`src/rtl/pipeline_ctrl_pkg.sv`:
```
// pipeline_ctrl_pkg: shared CPU control encodings and defaults
package pipeline_ctrl_pkg;
    localparam int RBITS_DEF = 5;
    localparam int CBITS_DEF = 32;
    localparam int DRAIN_LEN = 3;
    typedef enum logic [2:0] {IDLE, RUN, STEP, DRAIN, HALTED} state_t;
endpackage

```
`src/rtl/pipeline_ctrl_hazard_detect.sv`:
```
// hazard_detect: load-use comparison between the EX load and the ID sources
module hazard_detect
    import pipeline_ctrl_pkg::*;
#(
    parameter int RBITS = RBITS_DEF
) (
    input  logic             ex_memread,
    input  logic [RBITS-1:0] ex_rt,
    input  logic [RBITS-1:0] id_rs,
    input  logic [RBITS-1:0] id_rt,
    output logic             hazard
);
    always_comb hazard = ex_memread && (ex_rt != '0) && (ex_rt == id_rs || ex_rt == id_rt);
endmodule

```
`src/rtl/pipeline_ctrl.sv`:
```
// pipeline_ctrl: run/step/drain sequencing of pipeline enables and flushes with performance counters
module pipeline_ctrl
    import pipeline_ctrl_pkg::*;
#(
    parameter int RBITS = RBITS_DEF,
    parameter int CBITS = CBITS_DEF
) (
    input  logic             i_clk,
    input  logic             i_rst,
    input  logic             i_start,
    input  logic             i_mode,
    input  logic             i_step,
    input  logic [RBITS-1:0] ID_rs,
    input  logic [RBITS-1:0] ID_rt,
    input  logic [RBITS-1:0] EX_rt,
    input  logic             EX_memread,
    input  logic             EX_branch_taken,
    input  logic             ID_halt,
    output logic             o_pc_en,
    output logic             o_ifid_en,
    output logic             o_idex_en,
    output logic             o_exmem_en,
    output logic             o_memwb_en,
    output logic             o_ifid_flush,
    output logic             o_idex_flush,
    output logic             o_halted,
    output logic [CBITS-1:0] o_cycle_cnt,
    output logic [CBITS-1:0] o_stall_cnt
);
    state_t     state;
    logic [1:0] drain_cnt;
    logic       load_use, stall, halt_ok, active, drain;

    hazard_detect #(.RBITS(RBITS)) u_hazard (
        .ex_memread(EX_memread),
        .ex_rt(EX_rt),
        .id_rs(ID_rs),
        .id_rt(ID_rt),
        .hazard(load_use)
    );

    // a taken branch squashes both the stall and any HALT sitting in ID
    always_comb begin
        active = (state == RUN || state == STEP) && !i_rst;
        drain = state == DRAIN && !i_rst;
        stall = load_use && !EX_branch_taken;
        halt_ok = ID_halt && !load_use && !EX_branch_taken;
        o_pc_en = active && !stall && !halt_ok;
        o_ifid_en = active && !stall;
        o_idex_en = active || drain;
        o_exmem_en = active || drain;
        o_memwb_en = active || drain;
        o_ifid_flush = active && (EX_branch_taken || halt_ok);
        o_idex_flush = active && (EX_branch_taken || load_use);
        o_halted = state == HALTED && !i_rst;
    end

    always_ff @(posedge i_clk) begin
        if (i_rst) begin
            state <= IDLE;
            drain_cnt <= '0;
            o_cycle_cnt <= '0;
            o_stall_cnt <= '0;
        end else begin
            if ((active || drain) && !(&o_cycle_cnt)) o_cycle_cnt <= o_cycle_cnt + CBITS'(1);
            if (active && stall && !(&o_stall_cnt)) o_stall_cnt <= o_stall_cnt + CBITS'(1);
            case (state)
                IDLE: state <= (i_start && !i_mode) ? RUN : (i_step && i_mode) ? STEP : IDLE;
                RUN: state <= halt_ok ? DRAIN : RUN;
                STEP: state <= halt_ok ? DRAIN : IDLE;
                DRAIN: begin
                    drain_cnt <= (drain_cnt == 2'(DRAIN_LEN - 1)) ? 2'd0 : drain_cnt + 2'd1;
                    state <= (drain_cnt == 2'(DRAIN_LEN - 1)) ? HALTED : DRAIN;
                end
                HALTED: state <= HALTED;
                default: state <= IDLE;
            endcase
        end
    end
endmodule

```
`config.mk`:
```
export PLATFORM = asap7
export DESIGN_NAME = pipeline_ctrl
export DESIGN_NICKNAME = d
export VERILOG_FILES = /design/src/rtl/pipeline_ctrl_pkg.sv /design/src/rtl/pipeline_ctrl_hazard_detect.sv /design/src/rtl/pipeline_ctrl.sv
export SDC_FILE = /design/constraint.sdc
export NUM_CORES = 1
export LEC_CHECK = 0
export BUFFER_PORTS_ARGS = -buffer_cell BUFx2_ASAP7_75t_R
export CORE_UTILIZATION = 50
export CORNER = BC
export DETAILED_ROUTE_END_ITERATION = 10
export GPL_ROUTABILITY_DRIVEN = 0
export PLACE_DENSITY_LB_ADDON = 0.15
export SYNTH_ARGS = -nofsm -noshare
export SYNTH_HDL_FRONTEND = slang
export SYNTH_SLANG_ARGS = --single-unit
export TNS_END_PERCENT = 20
```
`constraint.sdc`:
```
# times in ps, capacitances in fF
create_clock -name i_clk -period 324 [get_ports i_clk]
set_input_delay 64.8 -clock i_clk [delete_from_list [all_inputs] [get_ports i_clk]]
set_output_delay 64.8 -clock i_clk [all_outputs]
set_load 5 [all_outputs]
```
### Word-level counts from Yosys, hierarchy flattened

Cells that the tools add are included.

* output and inout bits: 72
* word-level logic and storage cells: 55
* register bits: 69

* multiplexer cells: 7
* equal/unequal tests: 7
* add/sub/neg operators: 3
* reduce and logical (&&, ||, !) cells: 34

Operators with widths (number)
* $add 32x1->32 const B: 2
* $reduce_and 32->1: 2
* $logic_and 1x1->1: 17
* $pmux 3 s5: 1
* $eq 5x5->1: 2
* $mux 2: 5
* $logic_not 1->1: 8
* $eq 3x2->1 const B: 2
* $logic_or 1x1->1: 5
* $reduce_bool 5->1: 1
* $eq 3x1->1 const B: 1
* $eq 3x3->1 const B: 1
* $logic_not 3->1: 1
* $mux 3: 1
* $add 2x1->2 const B: 1
* $eq 2x2->1 const B: 1

### Logic depth before layout (Yosys ltp)

Gate-level depths: netlist of run 1.

* depth after elaboration: 8
* mapped depth: 8

### Hierarchy

From an unflattened synthesis of run 1, not the netlist that was laid out.

* cell total of the unflattened synthesis: 502
* area, all modules: 61.207 µm²

Modules (own cells, without submodules)
* pipeline_ctrl: area each 59.078 µm², cells an instance 488, instances 1, seq. area each 20.120 µm²
* hazard_detect: area each 2.129 µm², cells an instance 14, instances 1, seq. area each 0.000 µm²

### Worst setup path before layout of run 1

Ideal clock, no wire load.

* kind: input -> output
* start point: input port ID_rs[4]
* end point: output port o_pc_en
* cell stages on the path: 6
* buffers on the path: 1
* path slack: 39.5 ps
* arrival time: 219.7 ps
* cells stage by stage: XOR2x2 -> OR5x1 -> AO211x2 -> BUFx2 -> AND2x2 -> AND2x2

* elaborated cells between the ends (all ways): 11
* classes of those cells: eq/ne (1); reduce/logical (10)

RTL lines
* start, declared: line pipeline_ctrl.sv:13 `input logic [RBITS-1:0] ID_rs,`
* $eq 5x5->1: line pipeline_ctrl_hazard_detect.sv:13 `always_comb hazard = ex_memread && (ex_rt != '0) && (ex_rt == id_rs || ex_rt == id_rt);`
* $logic_or 1x1->1: line pipeline_ctrl_hazard_detect.sv:13
* $logic_and 1x1->1: line pipeline_ctrl_hazard_detect.sv:13
* $logic_and 1x1->1: line pipeline_ctrl.sv:46 `stall = load_use && !EX_branch_taken;`
* $logic_not 1->1
* $logic_and 1x1->1
* named net o_ifid_en: line pipeline_ctrl.sv:20 `output logic o_ifid_en,`
* $logic_and 1x1->1: line pipeline_ctrl.sv:48 `o_pc_en = active && !stall && !halt_ok;`
* end, declared: line pipeline_ctrl.sv:19 `output logic o_pc_en,`

The timed path passes the listed nets, and every way through them passes these cells.

### Final worst setup path of run 1

* start point: register state[2]
* end point: output port o_idex_en

* cells in the longest elaborated chain, start to end: 4
* elaborated cells between the ends (all ways): 7
* classes of those cells: eq/ne (3); reduce/logical (4)

Ends and longest elaborated chain
* start, declared: line pipeline_ctrl.sv:30 `state_t state;`
* start signal, assigned: line pipeline_ctrl.sv:68 `IDLE: state <= (i_start && !i_mode) ? RUN : (i_step && i_mode) ? STEP : IDLE;`
* start signal, assigned: line pipeline_ctrl.sv:69 `RUN: state <= halt_ok ? DRAIN : RUN;`
* start signal, assigned: line pipeline_ctrl.sv:70 `STEP: state <= halt_ok ? DRAIN : IDLE;`
* $eq 3x1->1 / $eq 3x2->1 (equally long branches): line pipeline_ctrl.sv:44 `active = (state == RUN || state == STEP) && !i_rst;`
* $logic_or 1x1->1: line pipeline_ctrl.sv:44
* $logic_and 1x1->1: line pipeline_ctrl.sv:44
* $logic_or 1x1->1 *: line pipeline_ctrl.sv:50 `o_idex_en = active || drain;`
* end, declared: line pipeline_ctrl.sv:21 `output logic o_idex_en,`

Every way passes the cells marked *; elsewhere a longest branch is shown, timed or not.

==> metrics, run 1 <==
Cell variety after synth=33; global-route usage over all layers=8.19%; global-route wire length before repair=1.74 mm; number of global-route vias before repair=3984; CTS tree=done; pre-CTS WS=38.9 ps; worst path arrival time=226 ps; width of the die=12.6 um; HPWL reported at the end of detailed placement=802 um; number of buffers inserted during clock tree synthesis=9; maximum number of pins on one net before global-route repair=36; type of the worst min-delay path=in -> reg; # rows=38; number of warnings issued by yosys=1; area of the placeable core=108 um2; total power divided by cell area=10600 mW/mm2; status=complete, no violations; worst ir drop on vdd=4700 uV; commonest non-fill, non-tap cell in the layout=BUFx2; setup repair after global routing missed its margin=no; Post-DRT Antenna Nets=0; fraction of final layout cells sized beyond drive strength 1=36.8%; worst setup path category=reg -> out; Fmax achieved=3440 MHz; total negative setup slack=0 ps; area growth from synthesis to layout=17.8%; count of vias placed by the detailed router=4067; Reg clk slew, reported paths=27 ps; final setup violation count=0; kind of end point of the critical path=primary output; Avg Vias per Cell=6.59; Total Nets Final=559; average cell area after synthesis=0.125 um2; number of buffers inserted for hold repair after clock tree synthesis=0; crit start category=register; Post-CTS Resized=0; final slew viol count=0; initial core utilization=51.8%; share of flip-flops with an asynchronous set or reset=0%; post-route worst setup slack=33.1 ps; minimum clock period=291 ps; Boundary Pins=95; Post-CTS Setup Inserts=0; ANT cells=0; Num Clock Sinks=69; predominant post-synthesis flop cell=DFFHQNx1; Die Height=12.6 um; maximum clock path buffer count=2; commonest cells after routing, fill and taps aside=BUFx2 (105), INVx1 (75), DFFHQNx1 (69); worst-path fanout max=13; H-tree levels=3; post-detailed-route wirelength per cell=1.70 um; flip-flop and latch count after synthesis=69; TritonRoute pass-1 iters=3; Hold Vio Cnt, Final=0; number of maximum-capacitance constraint violations=0; Residual DRC=0; number of I/O port buffers=94; number of DRC markers after the initial detailed-route iteration=56; Remaining Overflow, GRT=0; fraction of the cycle the final worst path needs=89.8%; cell count after synthesis=447; worst-case hold slack=30.7 ps; clock latency on the worst-skew pair=48 ps; Crit path required time=259 ps; post-route clock skew=3.96 ps; slew at the pin with the worst max-slew slack=73.4 ps; die area=158 um2; Mapped Area=55.9 um2; Leak=41.8 nW; number of nets in the synthesized netlist=470; buffer cell driving the clock tree root=BUFx2; register area share after synthesis=36.0%; Post-Route WL=1.05 mm; worst slew margin relative to its limit=77.1%
==> power breakdown <==
group	internal [W]	switching [W]
sequential	0.000324	0.00000653
combinational	0.0000384	0.0000446
clock	0.000168	0.000117
==> synth_stat cells (2+ instances only) <==
library cell | instances | area (um2)
XNOR2x1 | 6 | 1.05
AOI21x1 | 12 | 1.40
BUFx3 | 5 | 0.437
DFFHQNx1 | 69 | 20.1
AO32x1 | 5 | 0.583
OR5x1 | 17 | 1.98
OA21x2 | 5 | 0.510
AND2x2 | 28 | 2.45
BUFx6f | 2 | 0.292
XOR2x2 | 10 | 1.60
OR2x2 | 8 | 0.700
AO211x2 | 2 | 0.467
BUFx2 | 14 | 1.02
NAND2x1 | 16 | 1.40
INVx1 | 75 | 3.28
OR3x4 | 2 | 0.262
OR4x2 | 6 | 0.700
OA211x2 | 3 | 0.350
OR4x1 | 30 | 3.06
AO21x1 | 11 | 0.962
OR3x1 | 37 | 3.24
AND3x1 | 26 | 2.27
AOI211x1 | 2 | 0.350
NOR3x1 | 7 | 1.12
XNOR2x2 | 15 | 2.41
NOR2x1 | 7 | 0.612
OR3x2 | 2 | 0.204
OAI21x1 | 20 | 2.33
==> worst paths after layout <==
kind | end | depth (start not counted) | slack, ps | startpoint
max | o_idex_en | 5 | 33 | state[2]
min | o_stall_cnt[21] | 2 | 31 | i_rst
max reg2reg | o_cycle_cnt[9] | 6 | 64 | o_cycle_cnt[14]
min reg2reg | o_stall_cnt[31] | 1 | 39 | o_stall_cnt[31]
==> area by class of cell <==
cell class,instances,area (um2)
fill,616,42.1
multi-input combinational,281,30.7
sequential,69,20.1
timing repair buffer,100,7.44
inverter,75,3.28
tap,76,2.22
clock buffer,16,2.17
==> kinds of logic (layout without fill, tap and decap cells) <==
| logic type | Yosys count | count (layout) | synth area share (%) |
|---|---|---|---|
| buf+inv | 97 | 191 | 9.20 |
| flops | 69 | 69 | 36.0 |
| simple gates | 188 | 188 | 32.9 |
| xor+xnor | 31 | 31 | 9.04 |
| compound gates | 62 | 62 | 12.9 |
==> layer usage <==
layer	vias up	global-route usage, %	wire, um
M6	0	0	0
M7	-	0	0
M2	2122	17.4	422
M1	1697	-	-
M5	0	3.23	36
M4	58	4.19	101
M3	190	15.6	489
==> sequential cells by signal (all words and copies together), names as in the netlist <==
signal	flops
o_cycle_cnt	32
o_stall_cnt	32
state	3
drain_cnt	2
==> through the flow <==
step	cells	total power [W]	instance area, um2	util, %
floorplan	447	0.000410	55.9	-
global placement	601	0.000426	63.7	59.0
detailed placement	601	0.000427	63.7	59.0
CTS	617	0.000703	65.9	61.0
global route	617	0.000717	65.9	61.0
finish	617	0.000699	65.9	61.0
==> worst max-delay path: stages, from the launching register on <==
cell and delay [ps]:
DFFHQNx1 60, INVx1 26, OR3x1 31, BUFx3 23, INVx1 14, BUFx2 22
No activity file was read; power rests on OpenSTA's default activity.
==> inputs of run 2 (changes only) <==
==> constraint.sdc (replaced) <==
# times in ps, capacitances in fF
create_clock -name i_clk -period 335 [get_ports i_clk]
set_input_delay 67 -clock i_clk [delete_from_list [all_inputs] [get_ports i_clk]]
set_output_delay 67 -clock i_clk [all_outputs]
set_load 5 [all_outputs]
==> metrics, run 2 (synthesis gave the netlist of run 1 again) <==
area of the placeable core=108 um2 (unchanged); Boundary Pins=95 (unchanged); number of maximum-capacitance constraint violations=0 (unchanged); fraction of final layout cells sized beyond drive strength 1=36.8% (unchanged); setup repair after global routing missed its margin=no; global-route usage over all layers=8.20% (+0.0083 points); H-tree levels=3 (unchanged); Remaining Overflow, GRT=0 (unchanged); number of I/O port buffers=94 (unchanged); Crit path required time=268 ps (+9 ps); worst-path fanout max=13 (unchanged); global-route wire length before repair=1.74 mm (-0.12%); maximum clock path buffer count=2 (unchanged); register area=20.1 um2 (unchanged); capturing instance or port of the critical path=o_idex_en; worst ir drop on vdd=4870 uV (+3.7%); Filler cells=584 (-5.2%); clock latency on the worst-skew pair=48 ps (about the same); Hold Vio Cnt, Final=0 (unchanged); maximum number of pins on one net before global-route repair=37 (+2.8%); final instance area=65.2 um2 (-1.0%); initial core utilization=51.8% (unchanged); Num Clock Sinks=69 (unchanged); worst slew margin relative to its limit=76.8% (-0.27 points); Post-CTS Setup Inserts=0 (unchanged); crit start category=register; placed inst area=63.7 um2 (unchanged); Reg clk slew, reported paths=26 ps (about the same); Fmax achieved=3410 MHz; buffer cell driving the clock tree root=BUFx2; die area=158 um2 (unchanged); status=complete, no violations; Post-CTS Resized=0 (unchanged); biggest registers after layout=o_cycle_cnt x32, o_stall_cnt x32, state x3; commonest non-fill, non-tap cell in the layout=BUFx2; fraction of the cycle the final worst path needs=87.5%; slew at the pin with the worst max-slew slack=74.2 ps (+0.852 ps); Avg Vias per Cell=6.62 (+0.42%); R2R depth=6 (unchanged); final setup violation count=0 (unchanged); total negative setup slack=0 ps (unchanged); number of buffers inserted during clock tree synthesis=9 (unchanged); Die Height=12.6 um (unchanged); final core area utilization=60.4% (-0.62 points); Leak=41.0 nW (-1.9%); post-detailed-route wirelength per cell=1.71 um (+0.38%); origin of the worst setup path=state[2]; commonest cells after routing, fill and taps aside=BUFx2 (103), INVx1 (75), DFFHQNx1 (69); # rows=38 (unchanged); number of buffers inserted for hold repair after clock tree synthesis=0 (unchanged); critical register-to-register path endpoint=o_cycle_cnt[10]; number of DRC markers after the initial detailed-route iteration=101 (+80%); type of the worst min-delay path=in -> reg; worst setup path category=reg -> out; minimum clock period=293 ps; HPWL reported at the end of detailed placement=801 um (-0.12%); critical register-to-register path startpoint=o_cycle_cnt[14]; ANT cells=0 (unchanged); total power divided by cell area=9230 mW/mm2 (-13%); Residual DRC=0 (unchanged); width of the die=12.6 um (unchanged); count of vias placed by the detailed router=4084 (+0.42%); kind of end point of the critical path=primary output; reg2reg setup slack=75 ps (+10 ps); final slew viol count=0 (unchanged); worst path arrival time=226 ps (about the same); TritonRoute pass-1 iters=4 (+1); Post-DRT Antenna Nets=0 (unchanged); Post-Route WL=1.05 mm (+0.38%); number of global-route vias before repair=3962 (-0.55%); area growth from synthesis to layout=16.6%; Total Nets Final=559 (unchanged); area of combinational cells with multiple inputs=30.7 um2 (unchanged); post-route clock skew=3.93 ps (-0.0385 ps); worst-case hold slack=33.1 ps (+2.43 ps); CTS tree=done
[run 2: metal layers]
| layer | wire length, um | global-route usage [%] | up-vias | share of wire (%) |
|---|---|---|---|---|
| M4 | 116 | 5.30 | 50 | 11 |
| M6 | 0 | 0 | 0 | 0 |
| M1 | - | - | 1697 | - |
| M2 | 410 | 16.8 | 2129 | 39 |
| M3 | 499 | 16.0 | 208 | 47 |
| M7 | 0 | 0 | - | 0 |
| M5 | 28 | 2.14 | 0 | 2.7 |
[run 2: power by group]
group	switching [W]	total (W)	internal [W]
Sequential	0.00000626	0.000319	0.000313
Combinational	0.0000432	0.0000803	0.0000371
Clock	0.000115	0.000202	0.0000875
Total	0.000164	0.000602	0.000438
[run 2: worst max-delay path, cell delays in order, from the launching register on]
cell and delay [ps]:
DFFHQNx1 59, INVx1 26, OR3x1 32, BUFx3 24
INVx1 14, BUFx2 22
[run 2: cell type report]
cell class,instances,area share (%)
clock inverter,2,0.224
clock buffer,14,2.08
inverter,75,5.03
multi-input combinational,281,47.0
sequential,69,30.8
tap,76,3.40
timing repair buffer,100,11.4
[run 2: through the flow]
| step | worst slack (ps) | power (W) | instances |
|---|---|---|---|
| 2_1_floorplan | 46.1 | 0.000397 | 447 |
| 3_3_place_gp | 47.7 | 0.000412 | 601 |
| 3_5_place_dp | 45.4 | 0.000413 | 601 |
| 4_1_cts | 41.9 | 0.000605 | 617 |
| 5_1_grt | 31.6 | 0.000619 | 617 |
| 6_report | 42.0 | 0.000602 | 617 |
[run 2: worst min-delay path by stage]
stage | from | to | slack, ps | cells after the start
6_report | i_rst | o_stall_cnt[14] | 33 | 2
3_5_place_dp | o_stall_cnt[31] | o_stall_cnt[31] | 37 | 1
2_1_floorplan | o_stall_cnt[31] | o_stall_cnt[31] | 36 | 1
4_1_cts | i_rst | o_stall_cnt[21] | 31 | 2
3_3_place_gp | o_stall_cnt[31] | o_stall_cnt[31] | 37 | 1
5_1_grt | i_rst | o_stall_cnt[14] | 30 | 2
==> inputs of run 3 (changes only) <==
--- a/config.mk
+++ b/config.mk
@@ -6,6 +6,7 @@
 export NUM_CORES = 1
 export LEC_CHECK = 0
 export BUFFER_PORTS_ARGS = -buffer_cell BUFx2_ASAP7_75t_R
+export CORE_MARGIN = 1.2
 export CORE_UTILIZATION = 50
 export CORNER = BC
 export DETAILED_ROUTE_END_ITERATION = 10
@@ -13,5 +14,7 @@
 export PLACE_DENSITY_LB_ADDON = 0.15
 export SYNTH_ARGS = -nofsm -noshare
 export SYNTH_HDL_FRONTEND = slang
+export SYNTH_HIERARCHICAL = 1
+export SYNTH_MINIMUM_KEEP_SIZE = 0
 export SYNTH_SLANG_ARGS = --single-unit
 export TNS_END_PERCENT = 20
==> constraint.sdc (replaced) <==
# times in ps, capacitances in fF
create_clock -name i_clk -period 255 [get_ports i_clk]
set_input_delay 51 -clock i_clk [delete_from_list [all_inputs] [get_ports i_clk]]
set_output_delay 51 -clock i_clk [all_outputs]
set_load 5 [all_outputs]
==> metrics, run 3 <==
status=complete, no violations; reg2reg setup slack=23 ps (-52 ps); critical-path cell with the highest stage delay=DFFHQNx2; commonest cells after routing, fill and taps aside=BUFx2 (90), INVx1 (79), DFFHQNx1 (66); family of cells with the greatest summed delay on the critical path=flip-flops; ranking of synthesized cells by instance count=INVx1 (81), DFFHQNx1 (69), OR3x1 (43), OR4x1 (38), AND3x1 (32); dominant combinational cell family by area after synthesis=simple AND/OR/NAND/NOR gates; worst path arrival time=196 ps (-30 ps); number of I/O port buffers=94 (unchanged); number of buffer and inverter instances along the worst setup path=1 (-3); Avg Vias per Cell=7.26 (+9.6%); Post-Route WL=1.41 mm (+33%); crit path cell chain=XOR2x2, AND3x1, OA21x2, AND2x2, BUFx6f; fin cells=713 (+16%); width of the die=13.5 um (+7.1%); maximum clock path buffer count=2 (unchanged); number of global-route vias before repair=4941 (+25%); Residual DRC=0 (unchanged); buffer cell driving the clock tree root=BUFx4; final setup violation count=0 (unchanged); number of DRC markers after the initial detailed-route iteration=109 (+7.9%); area of the placeable core=119 um2 (+10%); Die Height=13.5 um (+7.1%); Num Clock Sinks=69 (unchanged); slew at the pin with the worst max-slew slack=62.9 ps (-11.3 ps); Hold Path Depth=2 (unchanged); Total Nets Final=652 (+17%); Mapped Area=61.2 um2 (+9.4%); most used standard cell by instance count after synthesis=INVx1; endpoint of the worst hold-timing path=o_cycle_cnt[2]; minimum clock period=246 ps; Fmax achieved=4060 MHz; share of synthesized cell area in and, or, nand and nor gates=33.5% (+0.60 points); worst setup path category=reg -> out; Remaining Overflow, GRT=0 (unchanged); main area contributors after synthesis=DFFHQNx1 (33%), OR4x1 (6.3%), OR3x1 (6.1%); Crit path required time=204 ps (-64 ps); initial core utilization=51.4% (-0.33 points); # rows=40 (+5.3%); cell count after synthesis=502 (+12%); fraction of final layout cells sized beyond drive strength 1=38.5% (+1.8 points); die area=181 um2 (+15%); crit start category=register; final slew viol count=0 (unchanged); HPWL reported at the end of detailed placement=1.09 mm (+37%); number of nets in the synthesized netlist=525 (+12%); proportion of netlist area held by the largest area contributor=32.9% (-3.1 points); Cell variety after synth=32 (-3.0%); cell taking the most area after synthesis=DFFHQNx1; post-route worst setup slack=8.50 ps (-33.5 ps); share of flip-flops with an asynchronous set or reset=0% (unchanged); kind of end point of the critical path=primary output; worst-case hold slack=21.9 ps (-11.2 ps); commonest non-fill, non-tap cell in the layout=BUFx2; type of the worst min-delay path=in -> reg; Boundary Pins=95 (unchanged); global-route wire length before repair=2.31 mm (+33%); post-detailed-route wirelength per cell=1.97 um (+15%); maximum number of pins on one net before global-route repair=25 (-32%); total power divided by cell area=10200 mW/mm2 (+11%); Post-DRT Antenna Nets=0 (unchanged); clock latency on the worst-skew pair=46 ps (about the same); setup repair after global routing missed its margin=no; placed insts=694 (+15%); slowest stage delay, CP=50 ps (-9 ps); Leak=50.1 nW (+22%); number of maximum-capacitance constraint violations=0 (unchanged); number of buffers inserted during clock tree synthesis=9 (unchanged); worst slew margin relative to its limit=80.3% (+3.5 points); worst ir drop on vdd=5360 uV (+10%); ANT cells=0 (unchanged); CTS tree=done; Hold Vio Cnt, Final=0 (unchanged); register area share after synthesis=32.9% (-3.1 points); predominant post-synthesis flop cell=DFFHQNx1; post-route clock skew=2.60 ps (-1.32 ps); critical register-to-register path endpoint=o_stall_cnt[14]; number of warnings issued by yosys=33 (+32); critical register-to-register path startpoint=o_stall_cnt[2]; number of buffers inserted for hold repair after clock tree synthesis=0 (unchanged); average cell area after synthesis=0.122 um2 (-2.6%); area growth from synthesis to layout=21.6%; H-tree levels=3 (unchanged); total negative setup slack=0 ps (unchanged); biggest registers after layout=o_cycle_cnt x32, o_stall_cnt x32, state x3; global-route usage over all layers=9.59% (+1.4 points); XOR/XNOR Fraction of Synth Area=3.26% (-5.8 points); flip-flop and latch count after synthesis=69 (unchanged); TritonRoute pass-1 iters=3 (-1); Reg clk slew, reported paths=17 ps (-10 ps); count of vias placed by the detailed router=5173 (+27%); worst-path fanout max=5 (-8); post-synthesis adder-cell area fraction=0% (unchanged); compound-gate portion of the synthesized area=20.6% (+7.8 points); R2R depth=5 (-1); fraction of the cycle the final worst path needs=96.7%; start point of the worst min-delay path=i_rst; pre-CTS WS=-34.6 ps (-80.0 ps)
-- run 3: power by group --
group          internal, W   total, W  leakage [nW]  switching [W]
logic            0.0000418  0.0000832          37.5      0.0000414
registers         0.000411   0.000414          11.5     0.00000292
clock network     0.000120   0.000263          1.04       0.000143
total             0.000572   0.000760          50.1       0.000187
-- run 3: worst max path at each step --
stage / start / to / cells after the start
floorplan: EX_rt[3] / o_stall_cnt[3] / 9
global placement: EX_rt[3] / o_stall_cnt[22] / 10
detailed placement: EX_rt[3] / o_stall_cnt[22] / 10
CTS: EX_rt[0] / o_pc_en / 9
global route: state[0] / o_pc_en / 5
finish: state[0] / o_pc_en / 5
-- run 3: routing by layer --
layer | GRT usage (%) | wire, um | vias to the layer above
M7 | 0 | 0 | -
M6 | 0 | 0 | 0
M5 | 3.24 | 52 | 0
M4 | 3.08 | 156 | 69
M3 | 18.5 | 666 | 345
M2 | 22.0 | 529 | 2726
M1 | - | - | 2033
-- run 3: final cells by class --
class                           count  area, um2
Fill cell                         707       44.6
Multi-Input combinational cell    322       35.1
Sequential cell                    69       20.2
Timing Repair Buffer              146       11.8
Inverter                           81       3.57
Tap cell                           80       2.33
Clock buffer                       14       1.37
Clock inverter                      1     0.0729
-- run 3: per-stage QoR --
stage               instance area [um2]  total power [W]  utilization (%)
floorplan                          61.3         0.000484                -
global placement                   72.3         0.000505             60.8
detailed placement                 72.3         0.000505             60.8
CTS                                74.4         0.000763             62.6
global route                       74.4         0.000779             62.5
finish                             74.4         0.000760             62.5
-- run 3: what timing repair did --
action / 4_1_cts / 5_1_grt
gates resized for setup: 12 / 4
setup buffers: 5 / 0
pin swaps: 1 / 1
endpoints found under the setup margin: 6 / 5
-- run 3: cell families after synthesis --
group / count (synthesis)
AO/OA/AOI/OAI: 100
flip-flops: 69
buffers and inverters: 111
XOR/XNOR: 12
AND/OR/NAND/NOR: 210
-- run 3: worst reg2reg max path: cells and delay by family (launching register included) --
kind	cells	stage delay (ps)
AND/OR/NAND/NOR	5	180
flip-flops	1	44
